`src/rtl/aes_const.sv`:
```
// AES constants shared by the core and its sequencers:
// block and key geometry, plus the core function codes.
package aes_const;
    localparam int Nb = 4;
    localparam int Nk = 4;
    localparam int AES_BLK_W = 32 * Nb;
    localparam int AES_KEY_W = 32 * Nk;
    localparam logic [1:0] AES_FUNC_KEY = 2'd1;
    localparam logic [1:0] AES_FUNC_ENC = 2'd2;
    localparam logic [1:0] AES_FUNC_DEC = 2'd3;
endpackage

```
`src/rtl/aes_wire.sv`:
```
// Bundles exchanged with the AES core, plus the CTR sequencer state type.
package aes_wire;
    import aes_const::*;

    typedef struct packed {
        logic [AES_KEY_W-1:0] key;
        logic [AES_BLK_W-1:0] data;
        logic [1:0]           func;
        logic                 enable;
    } aes_in_type;

    typedef struct packed {
        logic [AES_BLK_W-1:0] result;
        logic                 ready;
    } aes_out_type;

    typedef enum logic [2:0] {
        IDLE,
        KEY,
        WAIT_IN,
        ENC,
        OUT
    } aes_ctr_state_type;
endpackage

```
`src/rtl/aes_ctr_inc.sv`:
```
// Masked counter-block incrementer: the low CTR_WIDTH bits wrap,
// the upper bits pass through untouched.
module aes_ctr_inc
    import aes_const::*;
#(
    parameter int CTR_WIDTH = 32
) (
    input  logic [AES_BLK_W-1:0] ctr,
    output logic [AES_BLK_W-1:0] ctr_next
);
    localparam logic [AES_BLK_W-1:0] MASK =
        {AES_BLK_W{1'b1}} >> (AES_BLK_W - CTR_WIDTH);
    localparam logic [AES_BLK_W-1:0] ONE =
        {{(AES_BLK_W-1){1'b0}}, 1'b1};

    logic [AES_BLK_W-1:0] sum;

    assign sum      = ctr + ONE;
    assign ctr_next = (ctr & ~MASK) | (sum & MASK);
endmodule

```
`src/rtl/aes_ctr_ctrl.sv`:
```
// CTR-mode sequencer in front of a shared AES core (key load, encrypt, XOR).
// Define AES_CTR_BLOCK_COUNT_EN to add the blk_count output.
module aes_ctr_ctrl
    import aes_const::*;
    import aes_wire::*;
#(
    parameter int CTR_WIDTH = 32
) (
    input  logic                 clk,
    input  logic                 rst,
    input  logic [AES_KEY_W-1:0] cfg_key,
    input  logic [AES_BLK_W-1:0] cfg_iv,
    input  logic                 cfg_start,
    input  logic                 cfg_stop,
    output logic                 busy,
    input  logic                 in_valid,
    input  logic [AES_BLK_W-1:0] in_data,
    output logic                 in_ready,
    output logic                 out_valid,
    output logic [AES_BLK_W-1:0] out_data,
    input  logic                 out_ready,
    output aes_in_type           aes_in,
    input  aes_out_type          aes_out
`ifdef AES_CTR_BLOCK_COUNT_EN
    ,
    output logic [31:0]          blk_count
`endif
);
    aes_ctr_state_type    state;
    aes_ctr_state_type    state_d;
    logic                 stop_pending;
    logic [AES_BLK_W-1:0] ctr;
    logic [AES_BLK_W-1:0] ctr_next;
    logic [AES_BLK_W-1:0] held;
    logic                 key_ld;
    logic                 enc_go;
    logic                 enc_done;
    logic                 out_hs;
    logic                 stop_set;
    logic                 stop_clr;

    aes_ctr_inc #(
        .CTR_WIDTH (CTR_WIDTH)
    ) u_inc (
        .ctr      (ctr),
        .ctr_next (ctr_next)
    );

    assign busy = (state != IDLE);

    always_ff @(posedge clk or posedge rst) begin
        if (rst) begin
            state <= IDLE;
        end else begin
            state <= state_d;
        end
    end

    always_comb begin
        state_d  = state;
        in_ready = 1'b0;
        key_ld   = 1'b0;
        enc_go   = 1'b0;
        enc_done = 1'b0;
        out_hs   = 1'b0;
        stop_set = 1'b0;
        stop_clr = 1'b0;
        unique case (state)
            IDLE: begin
                if (cfg_start) begin
                    key_ld  = 1'b1;
                    state_d = KEY;
                end
            end
            KEY: begin
                stop_set = cfg_stop;
                state_d  = WAIT_IN;
            end
            WAIT_IN: begin
                if (cfg_stop || stop_pending) begin
                    stop_clr = 1'b1;
                    state_d  = IDLE;
                end else begin
                    in_ready = 1'b1;
                    if (in_valid) begin
                        enc_go  = 1'b1;
                        state_d = ENC;
                    end
                end
            end
            ENC: begin
                stop_set = cfg_stop;
                if (aes_out.ready) begin
                    enc_done = 1'b1;
                    state_d  = OUT;
                end
            end
            OUT: begin
                stop_set = cfg_stop;
                if (out_ready) begin
                    out_hs = 1'b1;
                    if (stop_pending || cfg_stop) begin
                        stop_clr = 1'b1;
                        state_d  = IDLE;
                    end else begin
                        state_d = WAIT_IN;
                    end
                end
            end
            default: state_d = IDLE;
        endcase
    end

    // enable is a one-cycle strobe; func/data stay put while the core works
    always_ff @(posedge clk or posedge rst) begin
        if (rst) begin
            aes_in       <= '0;
            ctr          <= '0;
            held         <= '0;
            out_data     <= '0;
            out_valid    <= 1'b0;
            stop_pending <= 1'b0;
        end else begin
            aes_in.enable <= key_ld | enc_go;
            aes_in.key    <= key_ld ? cfg_key : '0;
            if (key_ld) begin
                aes_in.func <= AES_FUNC_KEY;
                ctr         <= cfg_iv;
            end
            if (enc_go) begin
                aes_in.func <= AES_FUNC_ENC;
                aes_in.data <= ctr;
                held        <= in_data;
            end
            if (enc_done) begin
                out_data  <= aes_out.result ^ held;
                out_valid <= 1'b1;
                ctr       <= ctr_next;
            end
            if (out_hs) begin
                out_valid <= 1'b0;
            end
            if (stop_clr || key_ld) begin
                stop_pending <= 1'b0;
            end else if (stop_set) begin
                stop_pending <= 1'b1;
            end
        end
    end

`ifdef AES_CTR_BLOCK_COUNT_EN
    always_ff @(posedge clk or posedge rst) begin
        if (rst) begin
            blk_count <= '0;
        end else if (key_ld) begin
            blk_count <= '0;
        end else if (out_hs) begin
            blk_count <= blk_count + 32'd1;
        end
    end
`endif
endmodule

```
`config.mk`:
```
export PLATFORM = ihp-sg13g2
export DESIGN_NAME = aes_ctr_ctrl
export DESIGN_NICKNAME = d
export VERILOG_FILES = /design/src/rtl/aes_const.sv /design/src/rtl/aes_wire.sv /design/src/rtl/aes_ctr_inc.sv /design/src/rtl/aes_ctr_ctrl.sv
export SDC_FILE = /design/constraint.sdc
export NUM_CORES = 1
export LEC_CHECK = 0
export ABC_AREA = 1
export BUFFER_PORTS_ARGS = -buffer_cell sg13g2_buf_2
export CELL_PAD_IN_SITES_DETAIL_PLACEMENT = 1
export CELL_PAD_IN_SITES_GLOBAL_PLACEMENT = 1
export CORE_MARGIN = 18
export CORE_UTILIZATION = 45
export CTS_CLUSTER_SIZE = 5
export DETAILED_ROUTE_END_ITERATION = 8
export PLACE_DENSITY_LB_ADDON = 0.1
export SLEW_MARGIN = 20
export SYNTH_ARGS = -nofsm -noshare
export SYNTH_HDL_FRONTEND = slang
export SYNTH_SLANG_ARGS = --single-unit
```
`constraint.sdc`:
```
create_clock -name clk -period 27.1 [get_ports clk]
set_input_delay 2.71 -clock clk [delete_from_list [all_inputs] [get_ports clk]]
set_output_delay 2.71 -clock clk [all_outputs]
set_load 0.01 [all_outputs]
```
==> results of run 1 <==
==> flip-flops by register name, summed over array words and instances, names as in the netlist <==
name          flops
aes_in          259
ctr             128
held            128
out_data        128
state             3
out_valid         1
stop_pending      1
==> final timing paths <==
check	end	slack [ns]	cells after the start
hold / removal	aes_in[34]	0.29	2
min in group asynchronous	out_data[70]	2.82	3
hold reg to reg	aes_in[34]	0.29	2
max in group asynchronous	aes_in[134]	22.92	8
setup reg to reg	held[43]	24.20	13
setup / recovery	in_ready	21.19	5
==> layout by cell type (no fill, tap or decap), drive strengths merged <==
master     n
xnor2    133
nand4      5
nor4       3
nor3       9
nand3     23
nor2b    128
mux2     330
buf     1330
a21o       1
a22oi     27
a221oi     1
inv       48
nand3b     3
a21oi     10
o21ai    168
and2       1
nand2b     1
dfrbpq   648
nor2      24
nand2    204
==> report_power, final <==
group	switching, uW	internal, uW
clock	367	969
sequential	150	1850
combinational	361	370
total	878	3190
==> critical path: cells and delay by family <==
family	cells	cell delay (ns)
buffers and inverters	3	0.29
and+or+nand+nor	2	0.19
==> routing by layer <==
layer	track usage	share of wire	up-vias
Metal4	0.0004684	0.0044	4
Metal1	-	-	9308
Metal5	0	0.00093	-
Metal2	0.2566	0.46	8474
Metal3	0.2431	0.54	92
==> cell families (layout without fill, tap and decap cells) <==
group           after synthesis  after routing  share of synthesized area
flops                       648            648                     0.6901
simple gates                401            401                    0.07222
mux                         330            330                     0.1302
compound gates              207            207                    0.04206
buf+inv                     155           1378                    0.02351
xor+xnor                    133            133                    0.04197
==> final cells by class <==
class | count | share of cell area
repair buffers | 1149 | 0.1575
inverters | 47 | 0.004122
flip-flops and latches | 648 | 0.5008
clock buffers | 181 | 0.1295
clock inverters | 1 | 0.0001145
multi-input cells | 1071 | 0.2079
==> per-stage QoR <==
step | setup slack (ns) | power (uW) | instances | area [sq um]
detailed placement | 21.21 | 2730 | 2915 | 55170
CTS | 21.21 | 4080 | 3097 | 63390
global route | 21.15 | 4206 | 3097 | 63390
finish | 21.19 | 4071 | 3097 | 63390
floorplan | 13.32 | 2427 | 1874 | 46000
global placement | 21.21 | 2700 | 2915 | 55170
==> results_dict.tcl, run 1 <==
set metrics [dict create \
    peak_supply_drop_uv 1441 \
    yosys_warnings 1 \
    groute.usage.overall 0.1251 \
    place.port_buffers 908 \
    drt_drc_violations_left 0 \
    die_area_sq_um 126500 \
    finalWirelength_mm 125.0 \
    post_synthesis_sequential_area_ratio 0.6901 \
    finalClockSkew_ns 0.01175 \
    post-dp-hpwl_mm 99.94 \
    path_common_cell "sg13g2_buf_2" \
    final_ant_viol_nets 0 \
    ioPinCount 909 \
    num_vias 17878 \
    grt-ovfl-total 0 \
    setup_viol 0 \
    die-width_um 355.7 \
    worstSetupEndpointType "primary output" \
    synth.ff_latch_count 648 \
    worstPathArrival_ns 3.20 \
    rsz_0062_raised_after_global_routing "false" \
    grt_pass1_vias 20686 \
    violated_checks "fanout limit" \
    area_growth_syn_to_layout_pct 37.79 \
    via_per_inst 5.773 \
    synthTopCellsByCount "sg13g2_dfrbpq_1 (648), sg13g2_mux2_1 (330), sg13g2_nand2_1 (194), sg13g2_o21ai_1 (168), sg13g2_xnor2_1 (133)" \
    critical_path.cell_chain "buf_2 > nor2_1 > nand2_1 > inv_1 > buf_2" \
    cell_area_after_technology_mapping_sq_um 46000 \
    cts_repair_resized_insts 0 \
    final.min_clock_period_ns 5.909 \
    metal3_length_mm 67.20 \
    placement_rows 84 \
    cts.root.buffer_cell "sg13g2_buf_16" \
    timing.max_slew.rel_slack 0.8490 \
    cts_max_level 5 \
    finalCoreUtilization 0.6254 \
    cts_made_buffers 179 \
    synth.top_cell.area_share 0.6901 \
    timing.critical_path.required_ns 24.39 \
    crit_slowest_cell "sg13g2_buf_2" \
    number_of_max_fanout_violations_in_the_final_report 1 \
    setup.worst_path.class "in2out" \
    flip_flop_cell_with_the_highest_count_after_synthesis "sg13g2_dfrbpq_1" \
    area_taken_by_multi_input_logic_gates_sq_um 13180 \
    max_cap_viol_count 0 \
    finalHoldWorstSlack_ns 0.2865 \
    clock_path_buffers 4 \
    area.sequential_sq_um 31740 \
    synthesized_net_count 2393 \
    grt_pass1_wl_mm 175.8 \
    worstSetupStartpoint "cfg_stop" \
    timing.critical_path.from_type "input port" \
    tap_cells 0 \
    wl_metal2_mm 57.17 \
    core_region_area_sq_um 101400 \
    fill_cells 5678 \
    cellPowerDensity_nw_per_um2 64.23 \
    synth.most_common_cell "sg13g2_dfrbpq_1" \
    synthesis.instances 1874 \
    final.setup.tns_ns 0 \
    synthTopCellsByArea "sg13g2_dfrbpq_1 (69%), sg13g2_mux2_1 (13%), sg13g2_xnor2_1 (4.2%)" \
    tritoncts "done" \
    cts_setup_buffers 0 \
    hold_violations 0 \
    r2r-start "state[1]" \
    initial_core_util 0.4539 \
    yosysUniqueCellTypes 25 \
    drt_first_iter_violations 726 \
    dr.pass1.iters 4 \
    drt-wirelength-per-cell_um 40.37 \
    fmax_ghz 0.1692 \
    hp-start "aes_in[34]" \
    run_status "finished, violations left" \
    routed-wl-metal4_um 554 \
    cts.reportedPaths.clkPinSlew_ns 0.02 \
    critPathMaxStageDelay_ns 0.12 \
    design.final.nets 3615 \
    clock_latency_late_sink_ns 0.40 \
    ratio_of_final_minimum_period_to_clock_period 0.2181 \
    post_route_cells_drive_above_1_share 0.3581 \
    static-leakage-power_uw 2.689 \
    pin_count_of_the_biggest_net_entering_global_routing 17 \
    measured_slew_at_the_worst_slew_check_pin_ns 0.3787 \
    cts_sinks 648 \
    antenna_found_initial 0 \
    timing.critical_path.fanout_max 4 \
    dieHeight_um 355.7 \
    worst_hold_path_type "reg2reg" \
    finalMaxSlewViolations 0 \
    total_inserted_antenna_cells 0 \
    gpl.final_weighted_congestion 0.6362 \
    yosysTopAreaCell "sg13g2_dfrbpq_1" \
    postSynthAreaPerCell_sq_um 24.55 \
    post_cts_hold_buffer_count 0 \
]
Power figures use the tool's default switching activity.
==> run 2: changes to the inputs <==
Settings changed: CORE_UTILIZATION 45 to 38.
Clock period 27.1 ns to 5.2 ns, I/O delays scaled along.
==> run 2 against run 1 <==
  * The run still ends with fanout limit unresolved
  * Critical endpoint is now ctr[30]
  * Die area rose by 16%
  * Register-to-register slack worse by 22 ns
  * Clock power rose to 5.2 times the previous value
==> results_dict.tcl, run 2 (synthesis gave the netlist of run 1 again) <==
set metrics [dict create \
    timing.critical_path.fanout_max 6 \
    gpl.final_weighted_congestion 0.6319 \
    rsz_0062_raised_after_global_routing "false" \
    static-leakage-power_uw 3.825 \
    final_cell_mix "sg13g2_buf_2 (910), sg13g2_dfrbpq_1 (648), sg13g2_mux2_1 (330)" \
    registers.top_by_ff_count "aes_in" \
    measured_slew_at_the_worst_slew_check_pin_ns 0.5264 \
    final.min_clock_period_ns 2.723 \
    dr.pass1.iters 4 \
    place.port_buffers 908 \
    violated_checks "fanout limit" \
    worst_hold_path_type "in2reg" \
    seq_power_share 0.492 \
    drt_first_iter_violations 808 \
    largest_reg_flops 259 \
    design.final.nets 3619 \
    final.setup.tns_ns 0 \
    dieHeight_um 383.9 \
    cts_sinks 648 \
    cts_max_level 5 \
    grt_pass1_wl_mm 175.2 \
    timing.critical_path.from_type "flip-flop" \
    clock_latency_late_sink_ns 0.40 \
    worstSetupEndpointType "flip-flop" \
    cts.reportedPaths.clkPinSlew_ns 0.02 \
    num_vias 18112 \
    ratio_of_final_minimum_period_to_clock_period 0.5237 \
    placement_rows 91 \
    cts.root.buffer_cell "sg13g2_buf_16" \
    die_area_sq_um 147400 \
    groute.usage.overall 0.1069 \
    timing.max_slew.rel_slack 0.7901 \
    pin_count_of_the_biggest_net_entering_global_routing 17 \
    post-dp-hpwl_mm 102.7 \
    finalWirelength_mm 125.4 \
    total_inserted_antenna_cells 0 \
    layout_commonest_cell "sg13g2_buf_2" \
    grt-ovfl-total 0 \
    setup_viol 0 \
    stdcell_count 3101 \
    die-width_um 383.9 \
    timing.critical_path.required_ns 5.47 \
    cellPowerDensity_nw_per_um2 333.5 \
    hold_violations 0 \
    number_of_max_fanout_violations_in_the_final_report 1 \
    clock_path_buffers 4 \
    drt-wirelength-per-cell_um 40.43 \
    combPwrFrac 0.178 \
    max_cap_viol_count 0 \
    core_region_area_sq_um 119500 \
    antenna_found_initial 0 \
    finalClockSkew_ns 0.01728 \
    worstPathArrival_ns 2.99 \
    area_growth_syn_to_layout_pct 37.87 \
    cts_repair_resized_insts 0 \
    share_clk_of_total_power 0.330 \
    finalMaxSlewViolations 0 \
    fmax_ghz 0.3672 \
    critical_path.cell_chain "nand2_2 > nor2_2 > nand4_1 > nor3_2 > nand4_1 > nor3_2 > nand4_1 > nor3_2 > nand4_1 > nor3_2 > nand2_2 > nor2_2 > a21oi_1 > nand2_1 > nand2_2" \
    crit_slowest_cell "sg13g2_nand4_1" \
    run_status "finished, violations left" \
    post_route_cells_drive_above_1_share 0.3586 \
    peak_supply_drop_uv 17530 \
    setup.worst_path.class "reg2reg" \
    tritoncts "done" \
    cts_made_buffers 179 \
    p_sw_uw 4517 \
    initial_core_util 0.3848 \
    final_ant_viol_nets 0 \
    tap_cells 0 \
    placed_cells_incl_taps 2919 \
    power.share.switching 0.2136 \
    post_cts_hold_buffer_count 0 \
    drt_drc_violations_left 0 \
    grt_pass1_vias 20308 \
    via_per_inst 5.841 \
    critPathMaxStageDelay_ns 0.34 \
    ioPinCount 909 \
    internal_power_uw 16630 \
    cts_setup_buffers 0 \
]
[run 2: area by class of cell]
class / instances / area [sq um]
clock buffers: 181 / 8210
clock inverters: 1 / 7.258
flip-flops and latches: 648 / 31740
inverters: 47 / 266.7
fillers: 7111 / 56120
multi-input cells: 1071 / 13180
repair buffers: 1153 / 10020
[run 2: power groups by stage]
| stage | Sequential (uW) | Clock (uW) | Combinational (uW) |
|---|---|---|---|
| finish | 10400 | 6980 | 3770 |
| global route | 10600 | 7250 | 4100 |
| global placement | 10400 | 0 | 3710 |
| CTS | 10400 | 7030 | 3810 |
| floorplan | 10500 | 0 | 1880 |
| detailed placement | 10500 | 0 | 3780 |
[run 2: layer usage]
metal / global-route usage / vias to the layer above / routed length, um
Metal4: 0.001363 / 0 / 1119
Metal3: 0.1809 / 110 / 58730
Metal2: 0.2518 / 8689 / 65530
Metal1: - / 9313 / -
Metal5: 0 / - / 0
[run 2: worst paths after layout]
path	startpoint	to	slack (ns)	cells past startpoint
worst max register to register	ctr[3]	ctr[30]	2.48	15
worst max-delay path	ctr[3]	ctr[30]	2.48	15
worst min-delay path	cfg_key[32]	aes_in[163]	0.27	2
worst min register to register	out_data[6]	out_data[6]	0.28	2
max in group asynchronous	rst	out_data[29]	3.34	8
min in group asynchronous	rst	out_data[118]	0.55	3
[run 2: critical path: cells and delay by family, from the launching register on]
family	cells	cell delay, ns
flops	1	0.21
compound gates	1	0.09
simple gates	14	2.27
[run 2: metrics by stage]
stage            util  hold slack, ns  setup WS [ns]  area [sq um]  power [uW]
3_3_place_gp   0.4618          0.2764          2.539         55210       14120
5_1_grt        0.5306          0.1411          2.133         63420       21920
2_1_floorplan       -          0.2836          1.707         46010       12390
3_5_place_dp   0.4618          0.2813          2.463         55210       14230
6_report       0.5306          0.2701          2.477         63420       21150
4_1_cts        0.5306          0.1814          2.440         63420       21260
==> run 3: changes to the inputs <==
Clock period 5.2 ns to 2.3 ns, I/O delays scaled along.
==> run 3 against run 2 <==
  * Global-route usage is 1.0 points higher
  * Clock-buffer cell count is the same
  * Die area stayed put
  * Combinational power is 140% higher
  * The run still ends with fanout limit unresolved
  * Sequential share of layout area is 4.6 points lower
  * Critical endpoint unchanged
==> results_dict.tcl, run 3 (synthesis gave the netlist of run 1 again) <==
set metrics [dict create \
    tap_cells 0 \
    critPathMaxStageDelay_ns 0.19 \
    power.total_uw 48460 \
    core_region_area_sq_um 119500 \
    cellPowerDensity_nw_per_um2 693.3 \
    max_cap_viol_count 0 \
    final_cell_mix "sg13g2_buf_2 (929), sg13g2_dfrbpq_1 (644), sg13g2_dlygate4sd3_1 (369)" \
    largest_reg_flops 259 \
    cts.root.buffer_cell "sg13g2_buf_16" \
    drt_drc_violations_left 0 \
    antenna_found_initial 1 \
    final.min_clock_period_ns 2.206 \
    die_area_sq_um 147400 \
    finalCoreUtilization 0.5847 \
    design.final.nets 4029 \
    post_route_cells_drive_above_1_share 0.3270 \
    clock_path_buffers 4 \
    timing.critical_path.required_ns 2.57 \
    worstSetupEndpointType "flip-flop" \
    setup_viol 0 \
    critical_path.cell_chain "nand2_2 > nor2_2 > nand4_1 > nor3_2 > nand4_1 > nor3_2 > nand4_1 > nor3_2 > nand4_1 > buf_4 > nor3_2 > nand2_2 > buf_4 > inv_2 > nand3_1 > nand2_1 > nand2_2 > nand2_2" \
    violated_checks "fanout limit" \
    pin_count_of_the_biggest_net_entering_global_routing 17 \
    area_growth_syn_to_layout_pct 51.94 \
    setup.worst_path.class "reg2reg" \
    dieHeight_um 383.9 \
    dr.pass1.iters 5 \
    worstPathArrival_ns 2.48 \
    stdcell_count 3511 \
    run_status "finished, violations left" \
    path_buf_inv 3 \
    total_inserted_antenna_cells 0 \
    drt_first_iter_violations 833 \
    fmax_ghz 0.4534 \
    grt_pass1_wl_mm 192.8 \
    post-dp-hpwl_mm 103.8 \
    rsz_0062_raised_after_global_routing "true" \
    place.port_buffers 908 \
    number_of_max_fanout_violations_in_the_final_report 1 \
    grt-ovfl-total 0 \
    grt_pass1_vias 22315 \
    finalClockSkew_ns 0.01332 \
    layout_commonest_cell "sg13g2_buf_2" \
    num_vias 20167 \
    ioPinCount 909 \
    gpl.final_weighted_congestion 0.6384 \
    ratio_of_final_minimum_period_to_clock_period 0.9589 \
    timing.critical_path.fanout_max 3 \
    peak_supply_drop_uv 11730 \
    placed_cells_incl_taps 2942 \
    registers.top_by_ff_count "aes_in" \
    fill_cells 6846 \
    tritoncts "done" \
    cts_sinks 648 \
    worst_hold_path_type "in2reg" \
    cts.reportedPaths.clkPinSlew_ns 0.02 \
    cts_made_buffers 179 \
    cts_max_level 5 \
    placement_rows 91 \
    hold_violations 0 \
    groute.usage.overall 0.1170 \
    crit_slowest_cell "sg13g2_dfrbpq_2" \
    via_per_inst 5.744 \
    die-width_um 383.9 \
    critical-path-top-delay-family "simple AND/OR/NAND/NOR gates" \
    final_ant_viol_nets 0 \
    drt-wirelength-per-cell_um 39.01 \
    initial_core_util 0.3848 \
    static-leakage-power_uw 3.500 \
    finalWirelength_mm 137.0 \
    finalHoldWorstSlack_ns 0.05395 \
    measured_slew_at_the_worst_slew_check_pin_ns 0.3886 \
    timing.max_slew.rel_slack 0.8450 \
    clock_latency_late_sink_ns 0.40 \
    timing.critical_path.from_type "flip-flop" \
    finalMaxSlewViolations 0 \
]
[run 3: cell types whose count changed in the layout (fill, tap and decap cells not counted), sizes merged]
| cell | previous run | this run |
|---|---|---|
| dlygate4sd3 | 0 | 369 |
| buf | 1334 | 1375 |
[run 3: area by class of cell]
type,count,area [sq um],share of cell area
repair buffers,1563,16450,0.2354
clock inverters,1,7.258,0.0001038
flip-flops and latches,648,31750,0.4543
clock buffers,181,8210,0.1175
inverters,47,274.0,0.003920
multi-input cells,1071,13200,0.1889
[run 3: metrics by stage]
step           TNS (ns)  cell area, sq um  setup WS, ns
3_5_place_dp    -0.2106             55480      -0.07591
6_report              0             69890       0.09442
5_1_grt         -0.4075             69890      -0.07822
3_3_place_gp          0             55480       0.05552
2_1_floorplan         0             46020        0.3205
4_1_cts               0             69660       0.01118
[run 3: metal layers]
metal / track usage / part of all wire / up-vias / wire length, um
Metal1: - / - / 10143 / -
Metal2: 0.2903 / 0.54 / 9776 / 73930
Metal3: 0.1838 / 0.44 / 244 / 59840
Metal4: 0.004630 / 0.023 / 4 / 3129
Metal5: 0 / 0.00039 / - / 54
[run 3: worst paths after layout]
path                                    from          end  slack (ns)  cells past startpoint
worst max register to register        ctr[2]      ctr[30]        0.09                     18
worst min-delay path            in_data[127]    held[127]        0.05                      2
worst max-delay path                  ctr[2]      ctr[30]        0.09                     18
min in group asynchronous                rst      ctr[78]        0.21                      3
worst min register to register    aes_in[30]   aes_in[30]        0.29                      2
max in group asynchronous                rst  aes_in[235]        1.36                      6
[run 3: timing repair]
action | CTS | global route
hold endpoints to repair | 363 | 6
setup endpoints to repair | 6 | 6
setup buffers | 4 | 14
hold buffers | 363 | 6
resized for setup | 0 | 8
pin swaps | 4 | 13
[run 3: worst reg2reg max path: stages, from the launching register on]
cell             delay [ns]
sg13g2_dfrbpq_2        0.19
sg13g2_nand2_2         0.06
sg13g2_nor2_2          0.07
sg13g2_nand4_1         0.17
sg13g2_nor3_2          0.11
sg13g2_nand4_1         0.18
sg13g2_nor3_2          0.14
sg13g2_nand4_1         0.16
sg13g2_nor3_2          0.16
sg13g2_nand4_1         0.12
sg13g2_buf_4           0.11
sg13g2_nor3_2          0.13
sg13g2_nand2_2         0.11
sg13g2_buf_4           0.09
sg13g2_inv_2           0.03
sg13g2_nand3_1         0.09
sg13g2_nand2_1         0.07
sg13g2_nand2_2         0.05
sg13g2_nand2_2         0.03
[run 3: power by group]
| group | total, uW | internal, uW | switching, uW |
|---|---|---|---|
| sequential | 23600 | 21800 | 1770 |
| clock | 15800 | 11400 | 4370 |
| combinational | 9080 | 4750 | 4320 |
